`src/rtl/ual_pkg.sv`:
```
// ---------------------------------------------------------------------------
// ual_pkg
//   Definitions shared by the ALU (UAL) and its result stage:
//     - flag bit positions inside the 4-bit {C, Z, N, P} flag vector
//     - width of the packed {M, operatie} op field
//     - the number of flag bits actually stored per FIFO entry
//     - operation codes (74181-style, interpreted together with M)
//
//   Configuration macro: UAL_REZ_PARITY_EN
//     defined   -> the parity flag is stored (4 flag bits per entry)
//     undefined -> the parity flag is tied to 0 (3 flag bits per entry)
// ---------------------------------------------------------------------------
package ual_pkg;

   // Flag positions inside out_flags = {C, Z, N, P}
   localparam int FLAG_W = 4;
   localparam int FLAG_C = 3;
   localparam int FLAG_Z = 2;
   localparam int FLAG_N = 1;
   localparam int FLAG_P = 0;

   // Op field is {M, operatie}
   localparam int OP_CODE_W = 4;
   localparam int OP_W      = 5;

`ifdef UAL_REZ_PARITY_EN
   localparam int FLAG_STORE_W = 4;
`else
   // P is never stored; it is re-inserted as a constant 0 on the way out.
   localparam int FLAG_STORE_W = 3;
`endif

   // Arithmetic-mode operation codes (M = 0)
   localparam logic [OP_CODE_W-1:0] OP_TRANSFER_A   = 4'd0;
   localparam logic [OP_CODE_W-1:0] OP_MINUS_UNU    = 4'd3;
   localparam logic [OP_CODE_W-1:0] OP_SCADERE      = 4'd6;
   localparam logic [OP_CODE_W-1:0] OP_ADUNARE      = 4'd9;
   localparam logic [OP_CODE_W-1:0] OP_DUBLARE      = 4'd12;
   localparam logic [OP_CODE_W-1:0] OP_DECREMENTARE = 4'd15;

   // Logic-mode operation codes (M = 1)
   localparam logic [OP_CODE_W-1:0] OP_NU_A         = 4'd0;
   localparam logic [OP_CODE_W-1:0] OP_XOR          = 4'd6;
   localparam logic [OP_CODE_W-1:0] OP_SI           = 4'd11;
   localparam logic [OP_CODE_W-1:0] OP_SAU          = 4'd14;
   localparam logic [OP_CODE_W-1:0] OP_COPIE_A      = 4'd15;

   // Op field as presented on out_op
   typedef struct packed {
      logic                 m;
      logic [OP_CODE_W-1:0] operatie;
   } ual_op_t;

   function automatic ual_op_t pack_op(input logic m, input logic [OP_CODE_W-1:0] operatie);
      ual_op_t o;
      o.m        = m;
      o.operatie = operatie;
      return o;
   endfunction

endpackage

```
`src/rtl/ual_fifo.sv`:
```
// ---------------------------------------------------------------------------
// ual_fifo
//   Generic synchronous FIFO with registered occupancy. Storage entries reset
//   to zero so the head output is never X, even before the first write.
//
//   Parameters:
//     ENTRY_W  entry width in bits
//     DEPTH    number of entries (power of 2, >= 2)
//
//   Ports:
//     clk      in   clock, rising edge
//     rst_n    in   asynchronous active-low reset
//     push     in   write wr_data (ignored when full)
//     pop      in   drop the head entry (ignored when empty)
//     wr_data  in   ENTRY_W  entry to write
//     rd_data  out  ENTRY_W  head entry
//     count    out  $clog2(DEPTH)+1  occupancy
//     full     out  count == DEPTH
//     empty    out  count == 0
// ---------------------------------------------------------------------------
module ual_fifo #(
   parameter int ENTRY_W = 8,
   parameter int DEPTH   = 4
) (
   input  logic                     clk,
   input  logic                     rst_n,
   input  logic                     push,
   input  logic                     pop,
   input  logic [ENTRY_W-1:0]       wr_data,
   output logic [ENTRY_W-1:0]       rd_data,
   output logic [$clog2(DEPTH):0]   count,
   output logic                     full,
   output logic                     empty
);

   localparam int AW = $clog2(DEPTH);
   localparam int CW = AW + 1;

   logic [ENTRY_W-1:0] mem [DEPTH];
   logic [AW-1:0]      wr_ptr;
   logic [AW-1:0]      rd_ptr;
   logic               push_ok;
   logic               pop_ok;

   assign full    = (count == CW'(DEPTH));
   assign empty   = (count == '0);
   assign push_ok = push && !full;
   assign pop_ok  = pop && !empty;
   assign rd_data = mem[rd_ptr];

   // DEPTH is a power of 2, so plain AW-bit overflow gives modulo-DEPTH wrap.
   always_ff @(posedge clk or negedge rst_n) begin
      if (!rst_n) begin
         wr_ptr <= '0;
         rd_ptr <= '0;
      end else begin
         if (push_ok) wr_ptr <= wr_ptr + AW'(1);
         if (pop_ok)  rd_ptr <= rd_ptr + AW'(1);
      end
   end

   always_ff @(posedge clk or negedge rst_n) begin
      if (!rst_n) begin
         count <= '0;
      end else begin
         case ({push_ok, pop_ok})
            2'b10:   count <= count + CW'(1);
            2'b01:   count <= count - CW'(1);
            default: count <= count;   // idle, or push and pop cancel out
         endcase
      end
   end

   always_ff @(posedge clk or negedge rst_n) begin
      if (!rst_n) begin
         for (int i = 0; i < DEPTH; i++) mem[i] <= '0;
      end else if (push_ok) begin
         mem[wr_ptr] <= wr_data;
      end
   end

endmodule

```
`src/rtl/ual_registru_rezultat.sv`:
```
// ---------------------------------------------------------------------------
// ual_registru_rezultat
//   Result stage behind the 8-bit ALU. Each accepted ALU result is tagged with
//   its {M, operatie} and status flags, buffered in a FIFO and offered to the
//   consumer. Also keeps the last accepted result (acc) and a saturating
//   count of accepted results (nr_op).
//
//   Handshake (both sides): a transfer happens in a cycle where valid and
//   ready are both 1 at the rising edge. A producer holding valid=1 keeps its
//   payload stable until the transfer; ready never depends combinationally on
//   the opposite side (in_ready comes from registered occupancy only).
//
//   Configuration macro: UAL_REZ_PARITY_EN (stores the parity flag P = ^f;
//   without it P reads as 0 and no parity bit is stored).
//
//   Parameters: WIDTH (data width, 8), DEPTH (FIFO entries, power of 2, >= 2)
//
//   Ports:
//     clk, rst_n          clock (rising edge), async active-low reset
//     in_valid/in_ready   upstream handshake
//     f, c_out            ALU result and carry out
//     operatie, M         ALU op code and mode (1 = logic, 0 = arithmetic)
//     out_valid/out_ready downstream handshake
//     out_data            head result
//     out_flags           head flags {C, Z, N, P}
//     out_op              head {M, operatie}
//     acc                 last accepted result
//     nr_op               accepted-result count, saturates at 255
//     count               FIFO occupancy
// ---------------------------------------------------------------------------
module ual_registru_rezultat
   import ual_pkg::*;
#(
   parameter int WIDTH = 8,
   parameter int DEPTH = 4
) (
   input  logic                    clk,
   input  logic                    rst_n,
   input  logic                    in_valid,
   output logic                    in_ready,
   input  logic [WIDTH-1:0]        f,
   input  logic                    c_out,
   input  logic [3:0]              operatie,
   input  logic                    M,
   output logic                    out_valid,
   input  logic                    out_ready,
   output logic [WIDTH-1:0]        out_data,
   output logic [3:0]              out_flags,
   output logic [4:0]              out_op,
   output logic [WIDTH-1:0]        acc,
   output logic [7:0]              nr_op,
   output logic [$clog2(DEPTH):0]  count
);

   localparam int ENTRY_W = OP_W + FLAG_STORE_W + WIDTH;

   // Entry layout, MSB to LSB: {op, stored flags, data}
   localparam int DATA_LSB = 0;
   localparam int FLAG_LSB = WIDTH;
   localparam int OP_LSB   = WIDTH + FLAG_STORE_W;

   logic                    push;
   logic                    pop;
   logic                    fifo_full;
   logic                    fifo_empty;
   logic [ENTRY_W-1:0]      wr_entry;
   logic [ENTRY_W-1:0]      rd_entry;
   logic [FLAG_STORE_W-1:0] wr_flags;
   logic [FLAG_STORE_W-1:0] rd_flags;
   ual_op_t                 wr_op;

   logic                    flag_c;
   logic                    flag_z;
   logic                    flag_n;

   assign in_ready  = !fifo_full;
   assign out_valid = !fifo_empty;
   assign push      = in_valid && in_ready;
   assign pop       = out_valid && out_ready;

   // ------------------------------------------------------------------
   // Flags from the incoming result. Carry is meaningless for logic ops,
   // so it is masked in logic mode rather than passed through.
   // ------------------------------------------------------------------
   assign flag_c = M ? 1'b0 : c_out;
   assign flag_z = (f == '0);
   assign flag_n = f[WIDTH-1];

`ifdef UAL_REZ_PARITY_EN
   logic flag_p;
   assign flag_p   = ^f;
   assign wr_flags = {flag_c, flag_z, flag_n, flag_p};
`else
   assign wr_flags = {flag_c, flag_z, flag_n};
`endif

   assign wr_op    = pack_op(M, operatie);
   assign wr_entry = {wr_op, wr_flags, f};

   ual_fifo #(
      .ENTRY_W (ENTRY_W),
      .DEPTH   (DEPTH)
   ) u_fifo (
      .clk     (clk),
      .rst_n   (rst_n),
      .push    (push),
      .pop     (pop),
      .wr_data (wr_entry),
      .rd_data (rd_entry),
      .count   (count),
      .full    (fifo_full),
      .empty   (fifo_empty)
   );

   // ------------------------------------------------------------------
   // Head unpacking
   // ------------------------------------------------------------------
   assign out_data = rd_entry[DATA_LSB +: WIDTH];
   assign rd_flags = rd_entry[FLAG_LSB +: FLAG_STORE_W];
   assign out_op   = rd_entry[OP_LSB +: OP_W];

   always_comb begin
      out_flags         = '0;
      out_flags[FLAG_C] = rd_flags[FLAG_STORE_W-1];
      out_flags[FLAG_Z] = rd_flags[FLAG_STORE_W-2];
      out_flags[FLAG_N] = rd_flags[FLAG_STORE_W-3];
`ifdef UAL_REZ_PARITY_EN
      out_flags[FLAG_P] = rd_flags[0];
`endif
   end

   // ------------------------------------------------------------------
   // Debug: last accepted result and saturating accept counter
   // ------------------------------------------------------------------
   always_ff @(posedge clk or negedge rst_n) begin
      if (!rst_n) begin
         acc   <= '0;
         nr_op <= '0;
      end else if (push) begin
         acc <= f;
         if (nr_op != 8'hFF) nr_op <= nr_op + 8'd1;
      end
   end

endmodule

```
`config.mk`:
```
export PLATFORM = ihp-sg13g2
export DESIGN_NAME = ual_registru_rezultat
export DESIGN_NICKNAME = d
export VERILOG_FILES = /design/src/rtl/ual_pkg.sv /design/src/rtl/ual_fifo.sv /design/src/rtl/ual_registru_rezultat.sv
export SDC_FILE = /design/constraint.sdc
export NUM_CORES = 1
export LEC_CHECK = 0
export BUFFER_PORTS_ARGS = -buffer_cell sg13g2_buf_2
export CAP_MARGIN = 20
export CORE_MARGIN = 25
export CORE_UTILIZATION = 53
export CTS_BUF_LIST = sg13g2_buf_4 sg13g2_buf_8 sg13g2_buf_16
export DETAILED_ROUTE_END_ITERATION = 8
export HOLD_SLACK_MARGIN = 0.12
export PLACE_DENSITY = 0.89
export REMOVE_ABC_BUFFERS = 1
export SYNTH_ARGS = -nofsm -noshare
export SYNTH_HDL_FRONTEND = slang
export SYNTH_SLANG_ARGS = --single-unit
```
`constraint.sdc`:
```
create_clock -name clk -period 2.6 [get_ports clk]
set_input_delay 0.78 -clock clk [delete_from_list [all_inputs] [get_ports clk]]
set_output_delay 0.78 -clock clk [all_outputs]
set_load 0.01 [all_outputs]
```
After elaboration in Yosys (flattened, before gate mapping):

Cells that the tools add are included.

* memory bits (writable): 0
* output and inout bits: 38
* memory bits (read-only): 0
* memories: 0
* flip-flop bits (word level): 87
* word-level logic and storage cells: 42
* input bits: 18
* bits in latches: 0

* $add $sub $neg: 5
* eq/ne operators: 4
* $mul: 0
* divide/modulo/power cells: 0
* mux-type cells: 8
* reduce and logical (&&, ||, !) cells: 11
* bitwise operators: 2
* shifts and indexed selects: 0
* $lt $le $gt $ge: 3

Operators by type and width (number)
* 64-bit bitwise mux: 1
* 16-bit two-way mux: 3
* 16-bit binary-select mux with 2-bit select: 1
* 16-bit demux with 2-bit select: 1
* 8-bit by 1-bit adder with 8-bit output, second input constant: 1
* 8-bit zero test: 1
* 8-bit != test, second input constant: 1
* 3-bit greater-or-equal comparator, second input constant: 2
* 2-bit NOT with 3-bit output: 2
* 3-bit one-hot mux with 2 select lines: 1
* 1-bit logical AND: 5
* 2-bit by 1-bit adder with 2-bit output, second input constant: 2
* 3-bit by 1-bit adder with 3-bit output, second input constant: 1
* 3-bit equality test, second input constant: 1
* 3-bit zero test: 1
* 3-bit by 1-bit less-than comparator with 1-bit output, second input constant: 1
* 3-bit by 1-bit subtractor with 3-bit output, second input constant: 1
* 2-bit by 1-bit equality test with 1-bit output, second input constant: 1
* 2-bit equality test, second input constant: 1
* 1-bit zero test: 2
* 2-bit AND reduction: 1
* 2-bit nonzero test: 1
* 1-bit two-way mux: 1

Longest topological paths before layout:

Gate-level depths: netlist of run 1.

* depth after elaboration: 6
* mapped depth: 7
* gate-level depth less buffers: 4

Hierarchy:

From an unflattened synthesis of run 1, not the netlist that was laid out.

* cells, all modules: 266
* area total of the unflattened synthesis: 7221.3 um^2

By module, submodules not included
* ual_fifo: instances 1, area an instance 5853.3 um^2, seq. area each 3478.2 um^2, cells an instance 202
* ual_registru_rezultat: instances 1, area an instance 1368.1 um^2, seq. area each 783.8 um^2, cells an instance 64

Worst setup path after synthesis of run 1:

OpenSTA, ideal clock, no wires.

* path kind: register -> output
* start: reg u_fifo.rd_ptr[0]
* end: out out_data[1]
* path slack: 0.969 ns
* data arrival time: 0.851 ns
* cell stages (with the launch flop): 4
* data required time: 1.820 ns
* buffers on the path: 2
* cell sequence: dfrbpq_1 buf_2 buf_2 mux4_1

* longest elaborated chain between the ends: 4

RTL lines
* start: declaration: RTL line ual_fifo.sv:41 `logic [AW-1:0] rd_ptr;`
* start signal: assignment: RTL line ual_fifo.sv:58 `if (pop_ok) rd_ptr <= rd_ptr + AW'(1);`
* 2-bit NOT with 3-bit output (implied by the code): RTL line ual_fifo.sv:49 `assign rd_data = mem[rd_ptr];`
* 16-bit binary-select mux with 2-bit select: RTL line ual_fifo.sv:49
* 16-bit two-way mux (implied by the code) (2 in series): RTL line ual_fifo.sv:49
* end: declaration: RTL line ual_registru_rezultat.sv:47 `output logic [WIDTH-1:0] out_data,`

No other way between the ends. The select of a mux whose other input is x is not followed.

Worst setup path in the final report of run 1:

* start: reg u_fifo.rd_ptr[0]
* end: out out_op[1]

* longest elaborated chain between the ends: 4

RTL lines
* 2-bit NOT with 3-bit output (implied by the code): RTL line ual_fifo.sv:49
* 16-bit binary-select mux with 2-bit select: RTL line ual_fifo.sv:49
* 16-bit two-way mux (implied by the code) (2 in series): RTL line ual_fifo.sv:49
* end: declaration: RTL line ual_registru_rezultat.sv:49 `output logic [4:0] out_op,`

No other way between the ends. The select of a mux whose other input is x is not followed.

==> flow_summary_export.csv, run 1 <==
group,metric,value,unit
status,outcome,"finished with violations",
status,violations,"fanout limit",
power,power_switching,1180,µW
power,power_frac_comb,24.8,%
finish,regArea,4070,µm²
floorplan,core_area,12300,µm²
critical_path,worst_r2r_startpoint,"u_fifo.count[1]",
power,power_leakage,0.335,µW
cts,clock_latency,0.47,ns
grt,grt_pass1_wl,17.5,mm
floorplan,nWellTaps,0,
floorplan,dieWidth,163,µm
sta,hold_viol,0,
yosys,synth-compound-area-share,2.35,%
critical_path,setup.worst_path.class,"flip-flop to output pin",
yosys,yosysTopAreaCell,"dfrbpq_1",
finish,multi_input_area,2470,µm²
finish,layout_common_cells,"dfrbpq_1, mux2_1, buf_2",
critical_path,setup.worst_path.start_class,"flip-flop",
sta,finalSetupViolations,0,
finish,area_growth,19.1,%
cts,cts_tree,"done",
power,pwr-share-seq,50.2,%
route,drc,0,
finish,stdcell_count,347,
yosys,yosys.area_share.simple,5.10,%
critical_path,ff2ff_setup_slack,1.05,ns
cts,hold_buffers,0,
yosys,avgSynthCellArea,27.3,µm²
yosys,yosysSeqAreaShare,59.9,%
sta,finalCritPeriodShare,89.6,%
critical_path,r2r_end,"u_fifo.mem[37]",
critical_path,crit_start,"u_fifo.rd_ptr[0]",
yosys,ys_warn_count,1,
yosys,synth_area,6790,µm²
sta,hold_slack,0.316,ns
place,dp_cells,317,
sta,drv_fanout,1,
yosys,synth_top_flop_cell,"dfrbpq_1",
critical_path,r2r_cells,7,
sta,rsz0062_at_grt,"false",
sta,worstMarginPinSlew,0.341,ns
yosys,syn_inst,249,
finish,nFillCells,529,
route,wl_metal2,6.31,mm
critical_path,crit_fanout,8,
cts,htreeDepth,4,
floorplan,die_area,26600,µm²
finish,stdcell_area,8090,µm²
place,dp_hpwl,8.66,mm
yosys,netlist_top_cells_area,"dfrbpq_1, mux2_1, mux4_1",
cts,cts_root_buffer,"buf_4",
route,wl_per_cell,33.0,µm
worst_hold_path,min_path_type,"flip-flop to flip-flop",
grt,grt_usage,6.14,%
finish,final_common_cell,"dfrbpq_1",
route,wl_metal3,5.07,mm
finish,drive_gt1_share,22.2,%
floorplan,placementRows,29,
route,drt-initial-drc-count,108,
finish,num_antenna_cells,0,
place,io_buffers,54,
place,place_congestion,0.510,
yosys,synth.top_cell.area_share,59.9,%
grt,grt_max_degree,17,
finish,nNetsFinal,354,
route,drtPass1Iterations,4,
cts,cts_buffers,17,
power,sw_frac_of_total,21.7,%
worst_hold_path,whs_path_depth,1,
cts,cts_resized,0,
cts,post-cts-setup-buffers,0,
yosys,ys_ff_latch,83,
power,peakVddDrop,6.34,mV
yosys,synth-xor-area-share,1.28,%
sta,relSlewSlack,86.4,%
cts,cts.sinks,83,
critical_path,crit_arrival,1.55,ns
critical_path,end_kind,"output pin",
worst_hold_path,hold_path_end,"acc[2]",
power,p_int,4270,µW
sta,min_period,2.33,ns
place,postPlaceCellArea,7280,µm²
grt,grt_pass1_vias,2487,
floorplan,initial_core_util,55.2,%
worst_hold_path,hp-start,"acc[2]",
floorplan,ios,56,
critical_path,cp.required,1.82,ns
route,metal4_length,72,µm
power,pwr-share-clk,25.0,%
floorplan,die_h,163,µm
job,maxCapViolCount,0,
power,p_per_area,675,nW/µm²
route,ant_nets,0,
yosys,synth_comb_area_leader,"multiplexers",
sta,fmax,0.429,GHz
route,routed_wl,11.5,mm
yosys,synthMuxAreaShare,27.6,%
sta,fin_skew,0.00435,ns
cts,clk_pin_slew,0.04,ns
cts,clockBufferDepth,2,
sta,finalSetupTns,0,ns
sta,slew_viol_final,0,
grt,antenna_found_initial,0,
grt,grt_overflow_total,0,
route,via_count,2256,
yosys,synth.distinct_cells,31,
route,via_per_inst,6.50,
Yosys cell counts (2+ instances only):
master and instances:
nand3b_1 2, inv_1 4, nand4_1 3, buf_4 3, mux4_1 15, nand2b_1 2, buf_8 5, nor2b_1 3
nand2_1 7, nand3_1 4, a22oi_1 2, nor4_1 2, mux2_1 72, a21oi_1 5, buf_2 4, a21oi_2 2
o21ai_1 7, xor2_1 2, buf_1 4, and4_1 2, xnor2_1 4, and2_1 2, nor2_1 3, dfrbpq_1 83
power by group through the flow:
stage / combinational [µW] / sequential [µW] / clock (µW)
after floorplan: 874 / 2740 / 0
after global placement: 1350 / 2740 / 0
after detailed placement: 1370 / 2760 / 0
after CTS: 1380 / 2740 / 1380
after global routing: 1470 / 2800 / 1440
final: 1350 / 2740 / 1370
sequential cells by signal, summed over array words and instances, names as in the netlist:
register	count
u_fifo.wr_ptr	2
u_fifo.count	3
acc	8
u_fifo.rd_ptr	2
nr_op	8
u_fifo.mem	60
critical path: stages, from the launching register on:
cell	delay (ns)
dfrbpq_1	0.37
buf_1	0.33
mux4_1	0.30
buf_2	0.09
routing by layer:
| metal | vias up | track usage [%] | part of all wire, % |
|---|---|---|---|
| Metal2 | 1060 | 15.8 | 55 |
| Metal4 | 0 | 0 | 0.63 |
| Metal5 | - | 0 | 0 |
| Metal3 | 19 | 9.43 | 44 |
| Metal1 | 1177 | - | - |
worst max-delay path by stage:
stage	slack, ns	endpoint	cells after the start
after floorplan	0.52	u_fifo.mem[16]	4
after global placement	0.64	u_fifo.mem[36]	8
after detailed placement	0.57	u_fifo.mem[37]	8
after CTS	0.25	out_op[1]	3
after global routing	0.16	out_op[1]	3
final	0.27	out_op[1]	3
cell families (layout without fill, tap and decap cells):
family / count (synthesis) / count (layout)
multiplexers: 87 / 87
AO/OA/AOI/OAI: 16 / 16
AND/OR/NAND/NOR: 36 / 36
buffers and inverters: 20 / 118
XOR/XNOR: 6 / 6
other: 1 / 1
flip-flops: 83 / 83
through the flow:
step	power, µW	utilization, %	setup WS [ns]
2_1_floorplan	3610	-	0.516
3_3_place_gp	4090	59.1	0.643
3_5_place_dp	4130	59.1	0.574
4_1_cts	5510	65.7	0.249
5_1_grt	5710	65.7	0.164
6_report	5460	65.7	0.271
final cells by class:
| cell class | count | share of cell area, % |
|---|---|---|
| Clock buffer | 17 | 9.15 |
| Clock inverter | 13 | 0.875 |
| Inverter | 4 | 0.269 |
| Multi-Input combinational cell | 145 | 30.6 |
| Sequential cell | 83 | 50.3 |
| Tie cell | 1 | 0.0897 |
| Timing Repair Buffer | 84 | 8.79 |
Note: power is estimated with default switching activity, not from simulation.
==> run 2: changes to the inputs <==
PLACE_DENSITY = 0.73   (was 0.89)
==> flow_summary_export.csv, run 2 (same netlist as run 1, synthesis figures left out) <==
group,metric,value,unit
sta,slew_viol_final,0,
critical_path,path_common_cell,"buf_2",
cts,clk_pin_slew,0.04,ns
critical_path,crit_slowest_cell,"dfrbpq_1",
place,dp_hpwl,8.17,mm
sta,rsz0062_at_grt,"false",
place,io_buffers,54,
sta,finalCritPeriodShare,88.1,%
finish,largest_reg_flops,60,
floorplan,ios,56,
route,routed_wl,11.0,mm
floorplan,placementRows,29,
critical_path,crit_arrival,1.51,ns
sta,drv_fanout,1,
cts,htreeDepth,4,
critical_path,end_kind,"output pin",
cts,cts_buffers,17,
sta,fmax,0.437,GHz
critical_path,crit_chain,"buf_2 > mux4_1 > buf_2",
finish,final_common_cell,"dfrbpq_1",
critical_path,crit_fanout,8,
power,total_power,5440,µW
critical_path,cp.required,1.82,ns
floorplan,dieWidth,163,µm
grt,grt_usage,5.96,%
place,postPlaceCellArea,7270,µm²
sta,finalSetupViolations,0,
floorplan,nWellTaps,0,
critical_path,setup.worst_path.start_class,"flip-flop",
sta,setup_ws,0.310,ns
job,maxCapViolCount,0,
route,drt-initial-drc-count,139,
finish,largestRegisters,"u_fifo.mem (60), acc (8), nr_op (8)",
floorplan,core_area,12300,µm²
finish,area_growth,18.9,%
sta,fin_skew,0.00484,ns
sta,worstMarginPinSlew,0.366,ns
critical_path,slowest_delay,0.36,ns
finish,regMostFlops,"u_fifo.mem",
route,via_per_inst,6.56,
cts,clockBufferDepth,2,
cts,cts_resized,0,
cts,cts_root_buffer,"buf_4",
floorplan,die_area,26600,µm²
finish,drive_gt1_share,22.9,%
cts,hold_buffers,0,
power,p_per_area,674,nW/µm²
sta,finalSetupTns,0,ns
place,dp_worst_setup_slack,0.611,ns
route,drc,0,
finish,layout_common_cells,"dfrbpq_1, mux2_1, buf_2",
floorplan,initial_core_util,55.2,%
critical_path,setup.worst_path.class,"flip-flop to output pin",
grt,antenna_found_initial,0,
finish,nNetsFinal,352,
cts,post-cts-setup-buffers,0,
finish,stdcell_area,8080,µm²
place,place_congestion,0.517,
power,power_leakage,0.330,µW
floorplan,die_h,163,µm
grt,grt_pass1_wl,17.3,mm
grt,grt_overflow_total,0,
finish,num_antenna_cells,0,
grt,grt_max_degree,17,
cts,cts.sinks,83,
power,peakVddDrop,8.45,mV
status,outcome,"finished with violations",
cts,cts_tree,"done",
route,drtPass1Iterations,4,
worst_hold_path,min_path_type,"flip-flop to flip-flop",
route,via_count,2262,
route,wl_per_cell,31.9,µm
cts,clock_latency,0.46,ns
sta,relSlewSlack,85.4,%
route,ant_nets,0,
sta,hold_viol,0,
status,violations,"fanout limit",
sta,min_period,2.29,ns
grt,grt_pass1_vias,2475,
-- run 2: cell count changes in the layout (fill, tap and decap cells not counted) --
cell   delta
buf_1     -4
buf_2     +2
-- run 2: report_power, final --
group / internal (µW) / switching (µW)
clock: 954 / 404
combinational: 841 / 510
sequential: 2480 / 258
-- run 2: final timing paths --
path                                  start             end  slack [ns]  cells past startpoint
min reg2reg                          acc[7]          acc[7]        0.32                      1
max                        u_fifo.rd_ptr[0]     out_data[3]        0.31                      3
max in group asynchronous             rst_n  u_fifo.mem[37]        1.47                      4
min                                  acc[7]          acc[7]        0.32                      1
max reg2reg                 u_fifo.count[1]  u_fifo.mem[46]        1.13                      6
min in group asynchronous             rst_n  u_fifo.mem[50]        0.52                      1
-- run 2: area by class of cell --
| cell class | count | area, µm² |
|---|---|---|
| Fill cell | 548 | 4230 |
| Sequential cell | 83 | 4070 |
| Multi-Input combinational cell | 145 | 2470 |
| Clock buffer | 17 | 740 |
| Timing Repair Buffer | 82 | 700 |
| Clock inverter | 13 | 70.8 |
| Inverter | 4 | 21.8 |
| Tie cell | 1 | 7.26 |
-- run 2: worst max-delay path, delay by kind of cell (launching register included) --
family | cells | cell delay, ns
buffers and inverters | 2 | 0.39
flip-flops | 1 | 0.36
multiplexers | 1 | 0.29
-- run 2: stage by stage --
stage / instances / hold slack, ns / utilization, %
2_1_floorplan: 233 / 0.288 / -
3_5_place_dp: 315 / 0.310 / 59.0
3_3_place_gp: 315 / 0.309 / 59.0
6_report: 345 / 0.317 / 65.6
4_1_cts: 345 / 0.321 / 65.6
5_1_grt: 345 / 0.330 / 65.6
-- run 2: metal layers --
layer	wire length (µm)	vias up	global-route usage [%]
Metal5	0	-	0
Metal1	-	1171	-
Metal3	4970	11	9.55
Metal4	47	0	0
Metal2	5980	1080	14.9
==> run 3: changes to the inputs <==
--- a/config.mk
+++ b/config.mk
@@ -13,5 +13,5 @@
 export DETAILED_ROUTE_END_ITERATION = 8
 export HOLD_SLACK_MARGIN = 0.12
-export PLACE_DENSITY = 0.73
+export PLACE_DENSITY = 0.86
 export REMOVE_ABC_BUFFERS = 1
 export SYNTH_ARGS = -nofsm -noshare
==> constraint.sdc (replaced) <==
create_clock -name clk -period 2.6 [get_ports clk]
set_input_delay 0.13 -clock clk [delete_from_list [all_inputs] [get_ports clk]]
set_output_delay 0.13 -clock clk [all_outputs]
set_load 0.01 [all_outputs]
==> flow_summary_export.csv, run 3 (same netlist as run 1, synthesis figures left out) <==
group,metric,value,unit
cts,clk_pin_slew,0.04,ns
finish,nFillCells,520,
job,maxCapViolCount,0,
place,dp_hpwl,8.63,mm
grt,grt_max_degree,17,
cts,htreeDepth,4,
finish,num_antenna_cells,0,
power,p_per_area,659,nW/µm²
critical_path,slowest_delay,0.38,ns
critical_path,crit_chain,"buf_1 > mux4_1 > buf_2",
finish,largestRegisters,"u_fifo.mem (60), acc (8), nr_op (8)",
route,wl_per_cell,32.9,µm
power,peakVddDrop,5.24,mV
sta,min_period,1.77,ns
floorplan,die_area,26600,µm²
sta,relSlewSlack,85.7,%
cts,cts_tree,"done",
sta,hold_viol,0,
power,pwr-share-seq,49.9,%
cts,clock_latency,0.46,ns
floorplan,placementRows,29,
route,drtPass1Iterations,4,
power,power_frac_comb,25.1,%
critical_path,crit_arrival,1.64,ns
finish,stdcell_count,360,
route,wl_metal2,6.56,mm
power,power_leakage,0.324,µW
grt,grt_pass1_vias,2655,
sta,finalSetupViolations,0,
critical_path,crit_fanout,7,
grt,antenna_found_initial,0,
cts,cts_buffers,17,
critical_path,crit_slowest_cell,"dfrbpq_1",
route,metal4_length,311,µm
critical_path,r2r_cells,6,
finish,regMostFlops,"u_fifo.mem",
sta,rsz0062_at_grt,"false",
finish,final_common_cell,"dfrbpq_1",
route,wl_metal3,4.98,mm
sta,fin_skew,0.00711,ns
route,ant_nets,0,
cts,cts_root_buffer,"buf_4",
sta,finalSetupTns,0,ns
route,routed_wl,11.8,mm
grt,grt_overflow_total,0,
status,outcome,"finished with violations",
grt,grt_pass1_wl,18.6,mm
finish,largest_reg_flops,60,
worst_hold_path,min_path_type,"primary input to async pin",
finish,layout_common_cells,"dfrbpq_1, mux2_1, buf_2",
sta,drv_fanout,1,
finish,multi_input_area,2470,µm²
grt,grt_usage,6.34,%
floorplan,core_area,12300,µm²
finish,area_growth,22.7,%
critical_path,cp.required,2.47,ns
finish,regArea,4070,µm²
sta,slew_viol_final,0,
floorplan,die_h,163,µm
floorplan,ios,56,
cts,clockBufferDepth,2,
route,via_count,2367,
floorplan,initial_core_util,55.2,%
cts,cts_resized,0,
sta,finalCritPeriodShare,68.2,%
status,violations,"fanout limit",
power,power_switching,1210,µW
route,drt-initial-drc-count,107,
critical_path,setup.worst_path.class,"flip-flop to output pin",
floorplan,nWellTaps,0,
power,pwr-share-clk,25.0,%
critical_path,setup.worst_path.start_class,"flip-flop",
cts,cts.sinks,83,
sta,worstMarginPinSlew,0.358,ns
place,io_buffers,54,
place,place_congestion,0.510,
power,sw_frac_of_total,22.0,%
floorplan,dieWidth,163,µm
power,p_int,4280,µW
place,dp_cells,313,
route,drc,0,
sta,fmax,0.564,GHz
finish,nNetsFinal,367,
critical_path,end_kind,"output pin",
route,via_per_inst,6.58,
finish,drive_gt1_share,20.8,%
sta,hold_slack,0.224,ns
## run 3: changes by cell type in the layout (fill, tap and decap cells not counted), sizes merged
cell	change
dlygate4sd3	+17
buf	-2
## run 3: repair_timing
item,CTS,global route
endpoints found under the setup margin,0,0
endpoints found under the hold margin,96,0
setup buffers,0,0
hold buffers,17,0
## run 3: per-layer routing
| layer | global-route usage [%] | up-vias | part of all wire [%] |
|---|---|---|---|
| Metal1 | - | 1202 | - |
| Metal3 | 9.83 | 50 | 42 |
| Metal4 | 0.137 | 0 | 2.6 |
| Metal5 | 0 | - | 0 |
| Metal2 | 16.1 | 1115 | 55 |
## run 3: final cells by class
cell class                 instances  area share, %
multi-input combinational        145           29.7
clock buffer                      17           8.88
sequential                        83           48.8
inverter                           4          0.261
timing repair buffer              97           11.5
tie                                1         0.0871
clock inverter                    13          0.849
## run 3: worst paths after layout
| check | from | endpoint | slack (ns) |
|---|---|---|---|
| worst min register to register | u_fifo.mem[30] | u_fifo.mem[30] | 0.32 |
| min in group clk | operatie[1] | u_fifo.mem[12] | 0.25 |
| worst max-delay path | u_fifo.rd_ptr[0] | out_flags[3] | 0.83 |
| worst max register to register | u_fifo.count[1] | u_fifo.mem[21] | 1.07 |
| worst min-delay path | rst_n | nr_op[4] | 0.22 |
| max in group asynchronous | rst_n | u_fifo.mem[26] | 1.60 |
## run 3: metrics by stage
| stage | power (µW) | setup WS (ns) | cell area [µm²] | utilization, % |
|---|---|---|---|---|
| 6_report | 5500 | 0.827 | 8330 | 67.7 |
| 5_1_grt | 5730 | 0.743 | 8330 | 67.7 |
| 4_1_cts | 5530 | 0.800 | 8330 | 67.7 |
| 3_5_place_dp | 4130 | 1.12 | 7240 | 58.8 |
| 3_3_place_gp | 4080 | 1.17 | 7240 | 58.8 |
| 2_1_floorplan | 3610 | 0.928 | 6570 | - |
## run 3: critical path: cells and delay by family, from the launching register on
family	cells	cell delay, ns
buffers and inverters	2	0.48
flip-flops	1	0.38
multiplexers	1	0.33
## run 3: power by group through the flow
stage	combinational, µW	clock [µW]	sequential [µW]
3_3_place_gp	1340	0	2740
6_report	1380	1370	2740
4_1_cts	1400	1380	2750
2_1_floorplan	874	0	2740
3_5_place_dp	1370	0	2760
5_1_grt	1490	1440	2800
